`src/rtl/serial_frame_if.sv`:
```
// Bundle of serial line and demux-control signals shared by the frame sequencer and its environment.
// The master modport belongs to the sequencer and the slave modport to the line driver and demux side.
interface serial_frame_if;
  logic       serin;
  logic [3:0] PB;
  logic [1:0] LB;
  logic       ld;
  logic       busy;
  logic [1:0] port_id;
  logic       done;
  logic       frame_err;

  modport master (
    input  serin,
    output PB, LB, ld, busy, port_id, done, frame_err
  );

  modport slave (
    output serin,
    input  PB, LB, ld, busy, port_id, done, frame_err
  );
endinterface

```
`src/rtl/serial_frame_ctrl.sv`:
```
// Frame sequencer for the 4-port serial demultiplexer.
// A frame is: start bit, 2-bit port address (MSB first), 4 data bits, stop bit.
module serial_frame_ctrl #(
  parameter logic START_LVL  = 1'b0,
  parameter bit   CHECK_STOP = 1'b1
) (
  input  logic    clk,
  input  logic    rst,
  serial_frame_if.master bus
);

  typedef enum logic [2:0] {IDLE, ADR1, ADR0, DATA, STOP} state_t;

  state_t     state;
  state_t     state_nxt;
  logic [1:0] cnt;
  logic [1:0] port_q;
  logic       done_q;
  logic       err_q;

  always_ff @(posedge clk or posedge rst) begin
    if (rst) state <= IDLE;
    else     state <= state_nxt;
  end

  always_comb begin
    state_nxt = state;
    case (state)
      IDLE:    if (bus.serin == START_LVL) state_nxt = ADR1;
      ADR1:    state_nxt = ADR0;
      ADR0:    state_nxt = DATA;
      DATA:    if (cnt == 2'd3) state_nxt = STOP;
      STOP:    state_nxt = IDLE;
      default: state_nxt = IDLE;
    endcase
  end

  // Demux controls are decoded from state and registers only, never from serin.
  always_comb begin
    bus.PB   = 4'b0000;
    bus.LB   = 2'd0;
    bus.ld   = 1'b0;
    bus.busy = (state != IDLE);
    if (state == DATA) begin
      bus.PB = 4'b0001 << port_q;
      bus.LB = cnt;
      bus.ld = 1'b1;
    end
  end

  // done/frame_err land in the cycle after STOP, which is already IDLE.
  always_ff @(posedge clk or posedge rst) begin
    if (rst) begin
      cnt    <= 2'd0;
      port_q <= 2'd0;
      done_q <= 1'b0;
      err_q  <= 1'b0;
    end else begin
      done_q <= 1'b0;
      err_q  <= 1'b0;
      case (state)
        ADR1: port_q[1] <= bus.serin;
        ADR0: begin
          port_q[0] <= bus.serin;
          cnt       <= 2'd0;
        end
        DATA: cnt <= cnt + 2'd1;
        STOP: begin
          done_q <= 1'b1;
          err_q  <= CHECK_STOP && (bus.serin != ~START_LVL);
        end
        default: ;
      endcase
    end
  end

  assign bus.port_id   = port_q;
  assign bus.done      = done_q;
  assign bus.frame_err = err_q;

endmodule
```
`src/flat_wrapper.sv`:
```
// flat-port wrapper written by rule: the top's interface ports become plain ports
module serial_frame_ctrl_flat 
#(
  parameter logic START_LVL  = 1'b0,
  parameter bit   CHECK_STOP = 1'b1
)
  (clk, rst, bus_serin, bus_PB, bus_LB, bus_ld, bus_busy, bus_port_id, bus_done, bus_frame_err);
  serial_frame_if bus_i ();
  input  logic clk;
  input  logic rst;
  input wire logic [$bits(bus_i.serin)-1:0] bus_serin;
  output wire logic [$bits(bus_i.PB)-1:0] bus_PB;
  output wire logic [$bits(bus_i.LB)-1:0] bus_LB;
  output wire logic [$bits(bus_i.ld)-1:0] bus_ld;
  output wire logic [$bits(bus_i.busy)-1:0] bus_busy;
  output wire logic [$bits(bus_i.port_id)-1:0] bus_port_id;
  output wire logic [$bits(bus_i.done)-1:0] bus_done;
  output wire logic [$bits(bus_i.frame_err)-1:0] bus_frame_err;
  assign bus_i.serin = bus_serin;
  assign bus_PB = bus_i.PB;
  assign bus_LB = bus_i.LB;
  assign bus_ld = bus_i.ld;
  assign bus_busy = bus_i.busy;
  assign bus_port_id = bus_i.port_id;
  assign bus_done = bus_i.done;
  assign bus_frame_err = bus_i.frame_err;
  serial_frame_ctrl #(.START_LVL(START_LVL), .CHECK_STOP(CHECK_STOP)) u_core (.clk(clk), .rst(rst), .bus(bus_i));
endmodule
```
`config.mk`:
```
export PLATFORM = ihp-sg13g2
export DESIGN_NAME = serial_frame_ctrl_flat
export DESIGN_NICKNAME = d
export VERILOG_FILES = /design/src/rtl/serial_frame_if.sv /design/src/rtl/serial_frame_ctrl.sv /design/src/flat_wrapper.sv
export SDC_FILE = /design/constraint.sdc
export NUM_CORES = 1
export LEC_CHECK = 0
export ABC_AREA = 1
export BUFFER_PORTS_ARGS = -buffer_cell sg13g2_buf_2
export CORE_AREA = 17 17 80 83
export DETAILED_ROUTE_END_ITERATION = 6
export DIE_AREA = 0 0 97 100
export PLACE_DENSITY_LB_ADDON = 0.2
export SLEW_MARGIN = 10
export SYNTH_ARGS = -nofsm -noshare
export SYNTH_HDL_FRONTEND = slang
export SYNTH_SLANG_ARGS = --single-unit
export TNS_END_PERCENT = 100
```
`constraint.sdc`:
```
create_clock -name clk -period 0.9 [get_ports clk]
set_input_delay 0 -clock clk [delete_from_list [all_inputs] [get_ports clk]]
set_output_delay 0 -clock clk [all_outputs]
set_load 0.01 [all_outputs]
```
Word level (Yosys, flattened, before mapping)
Index checks and enable logic that the tools add are counted.
Word-level totals
  register bits after elaboration: 9
  bits of input ports: 3
  output and inout port bits: 12
  logic and storage cells: 29
Operators by class
  add/sub/neg operators: 1
  equal/unequal tests: 7
  shifts and indexed selects: 1
  muxes and demuxes: 9
  bitwise operators: 1
  reduce and logical (&&, ||, !) cells: 4
Operators by type and width (count)
  $pmux W3 S4: 1
  $eq A3 B2 Y1 const B: 2
  $mux W3: 2
  $mux W4: 1
  $pmux W2 S2: 1
  $shl A1 B2 Y4 const A: 1
  $eq A3 B1 Y1 const B: 1
  $eq A3 B3 Y1 const B: 1
  $logic_not A3 Y1: 1
  $mux W1: 3
  $reduce_bool A3 Y1: 1
  $add A2 B1 Y2 const B: 1
  $eq A2 B2 Y1 const B: 1
  $mux W2: 1
  $ne A2 B1 Y1 const B: 1
  $ne A2 B2 Y1 const B: 1
  $reduce_and A2 Y1: 1
  $reduce_bool A2 Y1: 1
  $not A1 Y1: 1

Logic depth before layout (Yosys ltp)
Gate-level depths: netlist of run 1.
  word-level depth: 3
  mapped depth: 6

Least setup slack after synthesis of run 1
No wires, ideal clock.
  path kind: register to register
  start: reg u_core.state[1]
  end: reg u_core.state[2]
  library setup time: 0.116 ns
  arrival time: 0.548 ns
  data required time: 0.784 ns
  path slack: 0.236 ns
  stages on the path, launching flop included: 7
  path buffers: 0
  cell sequence: dfrbpq_1 inv_4 nor2_2 nand2_2 inv_4 nand3_1 inv_1
Between the ends
  longest elaborated chain between the ends: 3
  elaborated cells between the ends (all ways): 8
RTL lines
  from (decl): RTL line serial_frame_ctrl.sv:14  | state_t state;
  from (signal assigned): RTL line serial_frame_ctrl.sv:23  | else state <= state_nxt;
  $eq A3 B2 Y1 or $logic_not A3 Y1 (tied branches): RTL line serial_frame_ctrl.sv:28  | case (state)
  $ne A2 B1 Y1 (no line) or $ne A2 B2 Y1 (tied branches)
  $reduce_and A2 Y1 (no line)
Several ways; a longest one is shown, not always the timed one.
A chain may end at the register's enable or synchronous reset.

Worst setup path after layout of run 1
  start: reg u_core.state[1]
  end: out bus_LB[0]
Between the ends
  longest elaborated chain between the ends: 2
RTL lines
  $eq A3 B2 Y1: RTL line serial_frame_ctrl.sv:44  | if (state == DATA) begin
  $mux W2: RTL line serial_frame_ctrl.sv:44
  to (decl): RTL line flat_wrapper.sv:13  | output wire logic [$bits(bus_i.LB)-1:0] bus_LB;
No other way between the ends.

==> qor.yml, run 1 <==
floorplan:
  die_area_um2: 9700
  initial_core_util_pct: 20.6
  coreArea_um2: 3770
  die_h_um: 100
  row_count: 16
  ioPinCount: 15
  n_tap_cell: 0
  die_w_um: 97
placed_design:
  place.port_buffers: 14
  gp_congestion: 0.454
  hpwlAfterDp_mm: 1.18
  dpl.cell_count: 66
  placed_area_um2: 911
  place_ws_ns: 0.164
layout:
  syn_to_final_growth_pct: 29.0
  drive_above_1_share_pct: 34.7
  fin_nets: 79
  utilization_pct: 26.5
  fin_area_um2: 1000
  n_antenna_cell: 0
  fillers: 278
  stdcell_count: 75
logic_synthesis:
  synth_flop_cell: "dfrbpq_1"
  yosysMostFrequentCell: "inv_1"
  ys_types: 14
  synthTopCellsByArea: "dfrbpq_1 57%, inv_1 7.0%, nor3_1 5.8%"
  synth_top_area_share_pct: 56.8
  yosysWarnings: 1
  yosysTopAreaCell: "dfrbpq_1"
  ys_ff_latch: 9
  synth_nets: 54
  ys_seq_area_share_pct: 56.8
  syn_avg_cell_area_um2: 15.2
  synthTopCellsByCount: "10 x inv_1, 9 x dfrbpq_1, 6 x nand2_1, 5 x nor2_1, 5 x nor3_1"
  synth_cells: 51
  netlist_area_um2: 777
sta:
  slew_viol_final: 0
  max_slew_margin_pct: 92.1
  drv_fanout: 0
  hold_viol: 0
  hold_slack_ns: 0.0255
  min_period_ns: 0.824
  fmax_ghz: 1.21
  fin_crit_sh_pct: 91.5
  finClkSkew_ns: 0.00193
  tns_ns: 0
  setup_viol: 0
  setup_slack_ns: 0.0761
  rsz0062_at_grt: "yes"
  worst_pin_slew_ns: 0.198
cts:
  cts_hold_buf: 0
  clock_latency_ns: 0.16
  cts_tree: "done"
  clockBufferDepth: 2
  root_buffer: "buf_2"
  clk_pin_slew_ns: 0.05
  clkSinkCount: 9
  numCtsBuffers: 3
  htreeDepth: 1
detailed_routing:
  initialDrtViolationCount: 16
  wl_metal4_um: 5
  metal3_length_um: 767
  wl_metal2_um: 735
  drtPass1Iterations: 4
  wl_per_cell_um: 20.1
  vias: 378
  totalWireLength_mm: 1.51
  antenna_left: 0
  via_per_inst: 5.04
  drcViolationCount: 0
hold_path:
  hold_class: "in2reg"
run_status:
  status: "complete, no violations"
grt:
  antenna_found_initial: 0
  grt_pass1_vias: 384
  grt_overflow: 0
  grt_pass1_wl_mm: 2.38
  grtUsageTotal_pct: 2.50
  grt_max_degree: 9
setup_path:
  critPathArrivalTime_ns: 0.82
  required_ns: 0.90
  crit_type: "reg2out"
  end_kind: "output pin"
  crit_path_start_kind: "register"
  cp_max_fo: 7
run:
  cap_violations: 0
power_and_ir_drop:
  p_total_mw: 1.57
  p_leak_nw: 174
  ir_drop_mv: 2.72
  powerDensity_nw_per_um2: 1570
-- final cells by class --
class	instances	area, um^2	share of cell area [%]
sequential	9	443	44.2
multi-input combinational	30	278	27.7
timing repair buffer	20	172	17.2
inverter	12	76.2	7.61
clock buffer	3	27.2	2.72
clock inverter	1	5.44	0.543
-- worst max-delay path, cell delays in order, from the launching register on --
cell	delay (ns)
dfrbpq_2	0.21
inv_4	0.03
nor2_2	0.07
nand2_2	0.12
buf_2	0.12
nor2_2	0.04
buf_2	0.08
-- path summary, 6_finish.rpt --
path                       slack, ns       startpoint                     to  cells past startpoint
setup reg to reg                0.11  u_core.state[1]        u_core.state[2]                      7
setup / recovery                0.08  u_core.state[1]              bus_LB[0]                      6
max in group asynchronous       0.55              rst        u_core.state[2]                      3
hold / removal                  0.03        bus_serin  u_core.bus.port_id[0]                      3
hold reg to reg                 0.33    u_core.cnt[0]          u_core.cnt[1]                      2
min in group asynchronous       0.20              rst          u_core.cnt[1]                      2
-- per-layer routing --
| metal | vias to the layer above | part of all wire (%) | global-route usage [%] |
|---|---|---|---|
| Metal1 | 214 | - | - |
| Metal5 | - | 0 | 0 |
| Metal3 | 4 | 51 | 4.25 |
| Metal4 | 0 | 0.33 | 0 |
| Metal2 | 160 | 49 | 5.97 |
-- cells in the final DEF, fill, tap and decap left out, drive strengths merged --
cell | synthesis | final
nor3 | 5 | 5
nor2b | 1 | 1
nand3 | 4 | 4
nor2 | 6 | 6
o21ai | 2 | 2
nand2 | 7 | 7
a21oi | 3 | 3
nand3b | 1 | 1
and2 | 1 | 1
dfrbpq | 9 | 9
buf | 0 | 23
inv | 12 | 13
-- cells by family (layout without fill, tap and decap cells) --
kind of cell | Yosys count | after routing | share of synthesized area, %
buffers and inverters | 12 | 36 | 9.81
AND/OR/NAND/NOR | 25 | 25 | 27.6
flip-flops | 9 | 9 | 56.8
AO/OA/AOI/OAI | 5 | 5 | 5.84
-- timing repair --
action / CTS / global route
gates resized for setup: 0 / 5
setup endpoints to repair: 0 / 6
setup buffers: 0 / 5
-- sequential cells by signal (all words and copies together) (netlist names) --
name                  count
u_core.bus.frame_err      1
u_core.cnt                2
u_core.state              3
u_core.bus.port_id        2
u_core.bus.done           1
-- report_power, final --
part / switching [mW] / internal (mW)
clock: 0.0859 / 0.0695
combinational: 0.331 / 0.257
sequential: 0.0893 / 0.736
total: 0.506 / 1.06
Power figures use the tool's default switching activity.
==> run 2: changes to the inputs <==
--- a/config.mk
+++ b/config.mk
@@ -7,10 +7,11 @@
 export LEC_CHECK = 0
 export ABC_AREA = 1
 export BUFFER_PORTS_ARGS = -buffer_cell sg13g2_buf_2
-export CORE_AREA = 17 17 80 83
+export CORE_AREA = 20 20 83 86
 export DETAILED_ROUTE_END_ITERATION = 6
-export DIE_AREA = 0 0 97 100
+export DIE_AREA = 0 0 103 106
 export PLACE_DENSITY_LB_ADDON = 0.2
+export RECOVER_POWER = 100
 export SLEW_MARGIN = 10
 export SYNTH_ARGS = -nofsm -noshare
 export SYNTH_HDL_FRONTEND = slang
==> qor.yml, run 2 (same netlist as run 1, synthesis figures left out) <==
placed_design:
  place.port_buffers: 14
  gp_congestion: 0.505
  place_ws_ns: 0.170
  hpwlAfterDp_mm: 1.20
setup_path:
  cpMaxStageDelayCell: "dfrbpq_2"
  crit_type: "reg2out"
  path_buf_inv: 2
  path_cells: "inv_4 > nor2_2 > nand2_2 > nor3_1 > buf_2"
  critPathArrivalTime_ns: 0.81
  cp_max_fo: 8
  end_kind: "output pin"
  crit_path_start_kind: "register"
  critical-path-max-stage-delay_ns: 0.21
  required_ns: 0.90
  critical-path-top-delay-family: "simple AND/OR/NAND/NOR gates"
grt:
  grt_overflow: 0
  grt_pass1_wl_mm: 2.39
  antenna_found_initial: 0
  grt_max_degree: 9
  grtUsageTotal_pct: 2.12
  grt_pass1_vias: 362
detailed_routing:
  drcViolationCount: 0
  initialDrtViolationCount: 20
  dr.max_layer_used: "Metal4"
  drtPass1Iterations: 4
  metal3_length_um: 811
  wl_per_cell_um: 20.0
  wl_metal2_um: 626
  antenna_left: 0
  totalWireLength_mm: 1.44
  via_per_inst: 5.13
  vias: 369
  wl_metal4_um: 1
layout:
  largest_register_ffs: 3
  final_cell_mix: "12 x buf_1, 11 x inv_1, 8 x buf_2, 8 x dfrbpq_1, 6 x nand2_1"
  register_area_um2: 443
  multi_input_area_um2: 259
  fin_nets: 76
  final_common_cell: "buf_1"
  fillers: 279
  largest_register: "u_core.state"
  drive_above_1_share_pct: 18.1
  syn_to_final_growth_pct: 21.5
  n_antenna_cell: 0
power_and_ir_drop:
  p_total_mw: 1.48
  ir_drop_mv: 6.21
  powerDensity_nw_per_um2: 1560
  p_leak_nw: 177
floorplan:
  row_count: 16
  ioPinCount: 15
  coreArea_um2: 3770
  initial_core_util_pct: 20.6
  die_h_um: 106
  die_area_um2: 10900
  n_tap_cell: 0
  die_w_um: 103
run:
  cap_violations: 0
sta:
  min_period_ns: 0.813
  rsz0062_at_grt: "yes"
  fin_crit_sh_pct: 90.4
  setup_slack_ns: 0.0866
  worst_pin_slew_ns: 0.185
  hold_slack_ns: 0.0246
  finClkSkew_ns: 0.000481
  setup_viol: 0
  fmax_ghz: 1.23
  max_slew_margin_pct: 92.6
  slew_viol_final: 0
  hold_viol: 0
  drv_fanout: 0
cts:
  clock_latency_ns: 0.16
  numCtsBuffers: 3
  root_buffer: "buf_2"
  htreeDepth: 1
  cts_tree: "done"
  clk_pin_slew_ns: 0.05
  clockBufferDepth: 2
  clkSinkCount: 9
run_status:
  status: "complete, no violations"
hold_path:
  hold_class: "in2reg"
==> run 2: power by group <==
part           internal [mW]  switching [mW]
sequential             0.736          0.0822
clock                 0.0695          0.0851
combinational          0.200           0.304
==> run 2: path summary, 6_finish.rpt <==
check,startpoint,end,slack [ns],cells after the start
min in group asynchronous,rst,u_core.cnt[1],0.19,2
worst min register to register,u_core.state[1],u_core.bus.done,0.30,1
worst max register to register,u_core.state[1],u_core.state[2],0.11,7
max in group asynchronous,rst,u_core.state[0],0.56,3
worst max-delay path,u_core.state[1],bus_PB[1],0.09,5
worst min-delay path,bus_serin,u_core.bus.port_id[0],0.02,3
==> run 2: worst min-delay path: stages <==
cell	delay (ns)
buf_2	0.07
nand2_1	0.04
o21ai_1	0.04
==> run 2: per-stage QoR <==
stage | cells | utilization (%) | cell area [um^2] | setup TNS (ns)
CTS | 70 | 25.0 | 943 | 0
global route | 72 | 25.0 | 943 | -0.0180
detailed placement | 66 | 24.1 | 911 | 0
global placement | 66 | 24.1 | 911 | 0
floorplan | 51 | - | 777 | 0
finish | 72 | 25.0 | 943 | 0
==> run 2: cell type report <==
class	count	area share, %
clock buffer	3	2.88
clock inverter	1	0.577
inverter	12	8.08
multi-input combinational	30	27.5
sequential	9	46.9
timing repair buffer	17	14.0
==> run 2: routing by layer <==
metal / vias to the layer above / track usage, %
Metal5: - / 0
Metal4: 0 / 0
Metal3: 2 / 3.92
Metal2: 159 / 4.64
Metal1: 208 / -
==> run 2: timing repair <==
action                     4_1_cts  5_1_grt
hold buffers                     0        0
resized for setup                0        1
setup buffers                    0        2
setup endpoints to repair        0        6
==> run 3: changes to the inputs <==
--- a/config.mk
+++ b/config.mk
@@ -11,7 +11,8 @@
 export DETAILED_ROUTE_END_ITERATION = 6
 export DIE_AREA = 0 0 103 106
 export PLACE_DENSITY_LB_ADDON = 0.2
-export RECOVER_POWER = 100
+export RECOVER_POWER = 25
+export SETUP_SLACK_MARGIN = 0.05
 export SLEW_MARGIN = 10
 export SYNTH_ARGS = -nofsm -noshare
 export SYNTH_HDL_FRONTEND = slang
==> qor.yml, run 3 (same netlist as run 1, synthesis figures left out) <==
cts:
  clk_pin_slew_ns: 0.05
  htreeDepth: 1
  clock_latency_ns: 0.16
  clkSinkCount: 9
  cts_hold_buf: 0
  cts_tree: "done"
  numCtsBuffers: 3
  root_buffer: "buf_2"
  clockBufferDepth: 2
sta:
  fmax_ghz: 1.23
  tns_ns: 0
  hold_viol: 0
  drv_fanout: 0
  fin_crit_sh_pct: 90.0
  rsz0062_at_grt: "yes"
  min_period_ns: 0.810
  finClkSkew_ns: 0.0000845
  max_slew_margin_pct: 92.7
  worst_pin_slew_ns: 0.183
  setup_slack_ns: 0.0902
  slew_viol_final: 0
  setup_viol: 0
placed_design:
  dpl.cell_count: 66
  place.port_buffers: 14
  hpwlAfterDp_mm: 1.20
  place_ws_ns: 0.170
  gp_congestion: 0.505
floorplan:
  die_area_um2: 10900
  die_h_um: 106
  ioPinCount: 15
  initial_core_util_pct: 20.6
  row_count: 16
  die_w_um: 103
  n_tap_cell: 0
  coreArea_um2: 3770
detailed_routing:
  wl_metal2_um: 672
  metal3_length_um: 822
  totalWireLength_mm: 1.50
  vias: 386
  initialDrtViolationCount: 23
  wl_per_cell_um: 20.2
  drcViolationCount: 0
  antenna_left: 0
  drtPass1Iterations: 4
  wl_metal4_um: 3
  via_per_inst: 5.22
setup_path:
  path_cells: "inv_4 > nor2_2 > nand2_2 > nor3_1 > buf_2"
  cpMaxStageDelayCell: "dfrbpq_2"
  path_buf_inv: 2
  reg2reg_slack_ns: 0.09
  end_kind: "output pin"
  crit_path_start_kind: "register"
  cp_max_fo: 8
  critPathArrivalTime_ns: 0.81
  required_ns: 0.90
  critical-path-top-delay-family: "simple AND/OR/NAND/NOR gates"
  crit_type: "reg2out"
  critical-path-max-stage-delay_ns: 0.21
run_status:
  status: "complete, no violations"
layout:
  final_cell_mix: "17 x buf_2, 11 x inv_1, 8 x dfrbpq_1"
  largest_register: "u_core.state"
  n_antenna_cell: 0
  stdcell_count: 74
  utilization_pct: 26.6
  syn_to_final_growth_pct: 29.4
  largest_register_ffs: 3
  drive_above_1_share_pct: 33.8
  fin_nets: 78
  multi_input_area_um2: 274
  final_common_cell: "buf_2"
  register_area_um2: 443
  fillers: 276
hold_path:
  hold_class: "in2reg"
power_and_ir_drop:
  ir_drop_mv: 9.77
  p_leak_nw: 174
  p_total_mw: 1.58
  powerDensity_nw_per_um2: 1580
grt:
  grt_overflow: 0
  grtUsageTotal_pct: 2.12
  grt_max_degree: 9
  grt_pass1_wl_mm: 2.40
  grt_pass1_vias: 365
  antenna_found_initial: 0
run:
  cap_violations: 0
run 3: cell count changes in the layout (fill, tap and decap cells not counted):
cell and change:
buf_1 -8, buf_2 +9, buf_8 +1, nor3_1 -2, nor3_2 +2
run 3: power breakdown:
group          internal, mW  switching [mW]  total (mW)
Clock                0.0695          0.0848       0.154
Combinational         0.279           0.329       0.609
Sequential            0.736          0.0856       0.822
Total                  1.08           0.500        1.58
run 3: through the flow:
stage / hold WS (ns) / area [um^2]
floorplan: 0.0994 / 777
global placement: 0.196 / 911
detailed placement: 0.191 / 911
CTS: 0.0218 / 953
global route: 0.0254 / 1010
finish: 0.0253 / 1010
run 3: layout make-up:
class	instances	share of cell area [%]
Clock buffer	3	2.71
Clock inverter	1	0.542
Inverter	12	7.58
Multi-Input combinational cell	30	27.3
Sequential cell	9	44.0
Timing Repair Buffer	19	17.9
run 3: worst paths after layout:
check                                         to  cells past startpoint            start
min in group asynchronous          u_core.cnt[1]                      2              rst
setup / recovery                       bus_PB[2]                      5  u_core.state[1]
setup reg to reg                 u_core.state[2]                      7  u_core.state[1]
hold / removal             u_core.bus.port_id[0]                      3        bus_serin
hold reg to reg                  u_core.bus.done                      1  u_core.state[1]
max in group asynchronous        u_core.state[0]                      3              rst
run 3: worst register-to-register path, delay by kind of cell (launching register included):
kind / cells / stage delay, ns
and+or+nand+nor: 3 / 0.26
buffers and inverters: 4 / 0.22
DFF: 1 / 0.21
run 3: layer usage:
metal   global-route usage [%]  vias up  share of wire, %
Metal1                       -      212                 -
Metal2                    4.69      170                45
Metal3                    3.88        4                55
Metal4                       0        0              0.20
Metal5                       0        -                 0
run 3: timing repair:
| item | 4_1_cts | 5_1_grt |
|---|---|---|
| gates resized for setup | 1 | 4 |
| setup buffers | 1 | 3 |
| pin swaps | 0 | 1 |
| gates cloned | 0 | 0 |
| endpoints found under the setup margin | 4 | 8 |
